## config.mk

```make
export PLATFORM = ihp-sg13g2
export DESIGN_NAME = uart_param
export DESIGN_NICKNAME = d
export VERILOG_FILES = /design/src/rtl/uart_pkg.sv /design/src/rtl/uart_bit_timer.sv /design/src/rtl/uart_param.sv
export SDC_FILE = /design/constraint.sdc
export NUM_CORES = 1
export LEC_CHECK = 0
export ABC_AREA = 1
export BUFFER_PORTS_ARGS = -buffer_cell sg13g2_buf_4
export CAP_MARGIN = 20
export CORE_ASPECT_RATIO = 2
export CORE_MARGIN = 18
export CORE_UTILIZATION = 25
export DETAILED_ROUTE_END_ITERATION = 10
export HOLD_SLACK_MARGIN = 0.06
export SLEW_MARGIN = 20
export SYNTH_ARGS = -nofsm -noshare
export SYNTH_HDL_FRONTEND = slang
export SYNTH_SLANG_ARGS = --single-unit
```

## constraint.sdc

```tcl
create_clock -name clk -period 3.4 [get_ports clk]
set_clock_uncertainty 0.05 [all_clocks]
set_input_delay 0.68 -clock clk [delete_from_list [all_inputs] [get_ports clk]]
set_output_delay 0.68 -clock clk [all_outputs]
set_load 0.01 [all_outputs]
```

## src/rtl/uart_pkg.sv

```systemverilog
// Shared types and constants for the parametrised UART.
// Optional parity support is compiled in with the UART_PARITY_EN macro.
package uart_pkg;

    localparam int DEBUG_CLKS_PER_BIT = 5;

    typedef enum logic [2:0] {
        RX_IDLE,
        RX_START,
        RX_DATA,
`ifdef UART_PARITY_EN
        RX_PARITY,
`endif
        RX_STOP,
        RX_BREAK
    } rx_state_t;

    typedef enum logic [2:0] {
        TX_IDLE,
        TX_START,
        TX_DATA,
`ifdef UART_PARITY_EN
        TX_PARITY,
`endif
        TX_STOP
    } tx_state_t;

    // Effective bit period: the debug build runs at a short fixed period.
    function automatic int bitPeriod(input int debug, input int clksPerBit);
        return (debug != 0) ? DEBUG_CLKS_PER_BIT : clksPerBit;
    endfunction

endpackage

```

## src/rtl/uart_bit_timer.sv

```systemverilog
// Reloadable bit-period down-counter. tick is high while the count is zero;
// a tick auto-reloads PERIOD-1, and load overrides with an arbitrary value.
// A load of value L therefore produces a tick L+1 cycles later.
module uart_bit_timer #(
    parameter int PERIOD = 5,
    parameter int W      = 3
) (
    input  logic         clk,
    input  logic         reset,
    input  logic         load,
    input  logic [W-1:0] loadVal,
    output logic         tick
);

    logic [W-1:0] cnt;

    assign tick = (cnt == '0);

    // Count down, reload on every bit boundary or on an explicit load.
    always_ff @(posedge clk) begin
        if (reset)     cnt <= '0;
        else if (load) cnt <= loadVal;
        else if (tick) cnt <= W'(PERIOD - 1);
        else           cnt <= cnt - 1'b1;
    end

endmodule

```

## src/rtl/uart_param.sv

```systemverilog
// Parametrised full-duplex UART with synchronised, glitch-filtered RX,
// framing-error reporting and a line-break hold state.
// Define UART_PARITY_EN to add a parity bit in both directions.
module uart_param
    import uart_pkg::*;
#(
    parameter int CLKS_PER_BIT = 868,
    parameter int DATA_BITS    = 8,
    parameter int STOP_BITS    = 1,
    parameter int DEBUG        = 0,
    parameter int ODD_PARITY   = 0
) (
    input  logic                 clk,
    input  logic                 reset,
    input  logic                 rxd,
    output logic                 txd,
    output logic [DATA_BITS-1:0] rxData,
    output logic                 dataValid,
    output logic                 frameErr,
    output logic                 parityErr,
    input  logic [DATA_BITS-1:0] txData,
    input  logic                 txSend,
    output logic                 txReady
);

    localparam int P  = bitPeriod(DEBUG, CLKS_PER_BIT);
    localparam int TW = $clog2(P);
    localparam int BW = $clog2(DATA_BITS + 1);
    localparam logic [TW-1:0] RELOAD = TW'(P - 1);
    localparam logic [TW-1:0] HALF   = TW'(P / 2 - 1);
    localparam logic [BW-1:0] LAST   = BW'(DATA_BITS - 1);

    // ---------------- RX ----------------
    rx_state_t            rxState, rxNext;
    logic                 rxMeta, rxs;
    logic                 rxLoad, rxTick;
    logic [TW-1:0]        rxLoadVal;
    logic [BW-1:0]        rxCnt;
    logic [DATA_BITS-1:0] rxSh;

    uart_bit_timer #(.PERIOD(P), .W(TW)) rxTimer (
        .clk(clk), .reset(reset), .load(rxLoad), .loadVal(rxLoadVal), .tick(rxTick)
    );

    // Two-flop synchroniser; resets to the idle line level.
    always_ff @(posedge clk) begin
        if (reset) begin
            rxMeta <= 1'b1;
            rxs    <= 1'b1;
        end else begin
            rxMeta <= rxd;
            rxs    <= rxMeta;
        end
    end

    // RX state register.
    always_ff @(posedge clk) begin
        if (reset) rxState <= RX_IDLE;
        else       rxState <= rxNext;
    end

    // RX next state; the half-period load centres samples mid-bit.
    always_comb begin
        rxNext    = rxState;
        rxLoad    = 1'b0;
        rxLoadVal = RELOAD;
        case (rxState)
            RX_IDLE: if (!rxs) begin
                rxNext    = RX_START;
                rxLoad    = 1'b1;
                rxLoadVal = HALF;
            end
            RX_START: if (rxTick) begin
                if (!rxs) begin
                    rxNext = RX_DATA;
                    rxLoad = 1'b1;
                end else begin
                    rxNext = RX_IDLE;
                end
            end
`ifdef UART_PARITY_EN
            RX_DATA:   if (rxTick && rxCnt == LAST) rxNext = RX_PARITY;
            RX_PARITY: if (rxTick) rxNext = RX_STOP;
`else
            RX_DATA:   if (rxTick && rxCnt == LAST) rxNext = RX_STOP;
`endif
            RX_STOP:  if (rxTick) rxNext = rxs ? RX_IDLE : RX_BREAK;
            RX_BREAK: if (rxs) rxNext = RX_IDLE;
            default:  rxNext = RX_IDLE;
        endcase
    end

`ifdef UART_PARITY_EN
    logic rxParBit;
`endif

    // RX datapath: shift in data LSB first, publish the word at the stop sample.
    always_ff @(posedge clk) begin
        if (reset) begin
            rxCnt     <= '0;
            rxSh      <= '0;
            rxData    <= '0;
            dataValid <= 1'b0;
            frameErr  <= 1'b0;
`ifdef UART_PARITY_EN
            rxParBit  <= 1'b0;
            parityErr <= 1'b0;
`endif
        end else begin
            dataValid <= 1'b0;
            case (rxState)
                RX_START: rxCnt <= '0;
                RX_DATA: if (rxTick) begin
                    rxSh  <= {rxs, rxSh[DATA_BITS-1:1]};
                    rxCnt <= rxCnt + 1'b1;
                end
`ifdef UART_PARITY_EN
                RX_PARITY: if (rxTick) rxParBit <= rxs;
`endif
                RX_STOP: if (rxTick) begin
                    rxData    <= rxSh;
                    dataValid <= 1'b1;
                    frameErr  <= ~rxs;
`ifdef UART_PARITY_EN
                    parityErr <= (^rxSh) ^ (ODD_PARITY != 0) ^ rxParBit;
`endif
                end
                default: ;
            endcase
        end
    end

`ifndef UART_PARITY_EN
    assign parityErr = 1'b0;
`endif

    // ---------------- TX ----------------
    tx_state_t            txState, txNext;
    logic                 txLoad, txTick;
    logic [BW-1:0]        txCnt;
    logic [DATA_BITS-1:0] txSh;
    logic                 stopCnt;
`ifdef UART_PARITY_EN
    logic                 txPar;
`endif

    uart_bit_timer #(.PERIOD(P), .W(TW)) txTimer (
        .clk(clk), .reset(reset), .load(txLoad), .loadVal(RELOAD), .tick(txTick)
    );

    assign txReady = (txState == TX_IDLE);

    // TX state register.
    always_ff @(posedge clk) begin
        if (reset) txState <= TX_IDLE;
        else       txState <= txNext;
    end

    // TX next state; a request outside IDLE is dropped.
    always_comb begin
        txNext = txState;
        txLoad = 1'b0;
        case (txState)
            TX_IDLE: if (txSend) begin
                txNext = TX_START;
                txLoad = 1'b1;
            end
            TX_START: if (txTick) txNext = TX_DATA;
`ifdef UART_PARITY_EN
            TX_DATA:   if (txTick && txCnt == LAST) txNext = TX_PARITY;
            TX_PARITY: if (txTick) txNext = TX_STOP;
`else
            TX_DATA:   if (txTick && txCnt == LAST) txNext = TX_STOP;
`endif
            TX_STOP: if (txTick && stopCnt == 1'(STOP_BITS - 1)) txNext = TX_IDLE;
            default: txNext = TX_IDLE;
        endcase
    end

    // TX datapath: txd is registered and updated on each bit boundary.
    always_ff @(posedge clk) begin
        if (reset) begin
            txd     <= 1'b1;
            txSh    <= '0;
            txCnt   <= '0;
            stopCnt <= 1'b0;
`ifdef UART_PARITY_EN
            txPar   <= 1'b0;
`endif
        end else begin
            case (txState)
                TX_IDLE: if (txSend) begin
                    txSh    <= txData;
                    txd     <= 1'b0;
                    txCnt   <= '0;
                    stopCnt <= 1'b0;
`ifdef UART_PARITY_EN
                    txPar   <= (^txData) ^ (ODD_PARITY != 0);
`endif
                end
                TX_START: if (txTick) begin
                    txd  <= txSh[0];
                    txSh <= {1'b0, txSh[DATA_BITS-1:1]};
                end
                TX_DATA: if (txTick) begin
                    if (txCnt == LAST) begin
`ifdef UART_PARITY_EN
                        txd <= txPar;
`else
                        txd <= 1'b1;
`endif
                    end else begin
                        txd   <= txSh[0];
                        txSh  <= {1'b0, txSh[DATA_BITS-1:1]};
                        txCnt <= txCnt + 1'b1;
                    end
                end
`ifdef UART_PARITY_EN
                TX_PARITY: if (txTick) txd <= 1'b1;
`endif
                TX_STOP: if (txTick) stopCnt <= stopCnt + 1'b1;
                default: ;
            endcase
        end
    end

endmodule

```

==> metrics.txt <==
failing checks fanout limit; Core ar. 22000 sq um; Area Growth Syn to Fin 26.8%; Setup Crit Path Kind register to register; status finished with violations; worst-skew pair later-pin latency 0.29 ns; hold buffer count at cts 0; fraction of layout cells with a size suffix above 1 10.9%; top-area cell type share of the netlist area 54.7%; Inserted Diodes 0; WP data arrival 1.86 ns; fin nets 491; Die Y 248 um; synthesized area per cell 15.2 sq um; cts repair resizes 0; DR WL Metal3 3280 um; CTS Buffer Depth 2; Comb pwr share 18.0%; Hold Path Class register to register; cell-internal power 2.10 mW; Mapped Area 5640 sq um; Post-synth top flop dfrbpq_1; RSZ-0062 raised after global routing no; number of distinct library cells after synthesis 28; max incr delay on CP 0.33 ns; die width 142 um; die area 35300 sq um; Slowest-stage cell, CP nand3_1; wire length of the first global-routing pass 15000 um; Port Buffers 23; # IOs 25; Worst-path clk slew 0.03 ns; Mapped Cells 372; clk root buf buf_8; Lkg Pwr 957 nW; setup TNS 0 ns; FF+latch count, synth 63; highest fanout seen on the critical path 8; headroom to the max-slew limit 84.2%; CTS tree built; largest cells by area after synthesis dfrbpq_1, nand2_1, a21oi_1, nor2_1, inv_1; Post-CTS Setup Bufs 0; WL Metal2 5400 um; DR pass1 iterations 6; Commonest cells post-synth nand2_1, dfrbpq_1, inv_1, a21oi_1, nor2_1; Tapcells 0; Final Hold Viols 0; flop-to-flop setup slack 1.65 ns; Total GRT Usage 3.82%; row cnt 55; largest net degree at the start of global routing 17; Final HPWL DP 7100 um; drt total wl 8970 um; final setup fails 0; Net Sw Power 0.629 mW; final period utilization 51.4%; gr ovfl total 0; Synth warnings 1; routed vias 2472; dominant cell by count in the synthesized netlist nand2_1; Clock Sinks 63; routed wl Metal4 288 um; Final ANT Viol Nets 0; crit path capture type register; Seq/Total Area, Yosys 54.7%; switch share 23.0%; routability cong. 0.492; Req. time, crit path 3.52 ns; Starting Density 25.7%; clock power share 35.3%; CP Cell Sequence nor3_2, nand2_2, nor2_2, nand2_2, nor3_2, nand3_1, nor2b_2, buf_1, o21ai_1, a21oi_1; Slew Limit Fails 0; MaxCap Viol Count 0; final hold slack 0.218 ns; power share of the sequential group 46.7%; worst slack, placed 1.67 ns; max-fanout violation count 1; drt drc 0; Max rail drop VDD 0.00495 V; power density cells 382 nW/um^2; CP startpoint kind register; Pwr Total 2.73 mW; vias per cell 5.17; largest area contributor in the netlist dfrbpq_1; initial antenna violation count 0; worst slew pin tran 0.395 ns; setup ws final 1.65 ns; starting DRC count in detailed routing 188; number of buffers created by CTS 17; number of global-route vias before repair 2504; final critical-path required period 1.75 ns; DR WL/cell 18.8 um; Max Fclk 0.572 GHz; H-tree depth 4
-- routing by layer --
metal / up-vias / global-route usage (%) / share of wire (%)
Metal1: 1392 / - / -
Metal2: 1035 / 10.6 / 60
Metal3: 45 / 5.13 / 37
Metal4: 0 / 0.0639 / 3.2
Metal5: - / 0 / 0
-- sequential cells by signal (all words and copies together) (netlist names), 2 cells and up --
name and cells:
txTimer.cnt 10, rxSh 8, rxData 8, txCnt 4, rxCnt 4, txSh 8, rxState 3, rxTimer.cnt 10
txState 2
-- layout make-up --
type | count | area, sq um
flip-flops and latches | 63 | 3090
fillers | 1475 | 14800
repair buffers | 38 | 443
tie cells | 64 | 464
clock inverters | 1 | 5.44
multi-input cells | 244 | 2120
inverters | 51 | 279
clock buffers | 17 | 749
-- power groups by stage --
stage               Sequential (mW)  Clock, mW  Combinational [mW]
global route                   1.29       1.02               0.563
global placement               1.28          0               0.475
CTS                            1.28      0.984               0.491
floorplan                      1.27          0               0.384
detailed placement             1.29          0               0.488
finish                         1.28      0.966               0.492
-- cells in the final DEF (no fill, tap or decap), types with 3 or more instances in the layout --
cell      count
xnor2_1       3
xor2_1        4
nand4_1       4
nand2b_1      5
nand2_1      64
tiehi        63
buf_4        23
nor3_1        7
buf_16       16
dfrbpq_1     63
nor2_1       38
o21ai_1      25
nor2b_1      16
buf_1        15
a21oi_1      49
nand2_2       4
nand3_1      13
inv_1        51
nor3_2        3
-- per-stage QoR --
stage / cells / utilization, % / cell area [sq um]
2_1_floorplan: 434 / - / 6090
3_3_place_gp: 460 / 29.1 / 6400
3_5_place_dp: 460 / 29.1 / 6400
4_1_cts: 478 / 32.6 / 7150
5_1_grt: 478 / 32.6 / 7150
6_report: 478 / 32.6 / 7150
-- worst paths after layout --
check / start / end / cells past startpoint
setup / recovery: rxTimer.cnt[0] / rxData[6] / 10
setup reg to reg: rxTimer.cnt[0] / rxData[6] / 10
hold / removal: rxMeta / rxs / 1
hold reg to reg: rxMeta / rxs / 1
-- critical path, delay by kind of cell (launching register included) --
kind | cells | cell delay (ns)
buffers and inverters | 1 | 0.19
flip-flops | 1 | 0.21
AND/OR/NAND/NOR | 7 | 1.01
AO/OA/AOI/OAI | 2 | 0.17
-- kinds of logic (layout without fill, tap and decap cells) --
kind of cell    count (synthesis)  count (layout)  synth area share [%]
simple gates                  160             160                  23.3
compound gates                 77              77                  12.6
flops                          63              63                  54.7
buf+inv                        63             107                  7.34
xor+xnor                        7               7                  1.80
other cells                     2              64                 0.257
(Power assumes the default switching activity.)
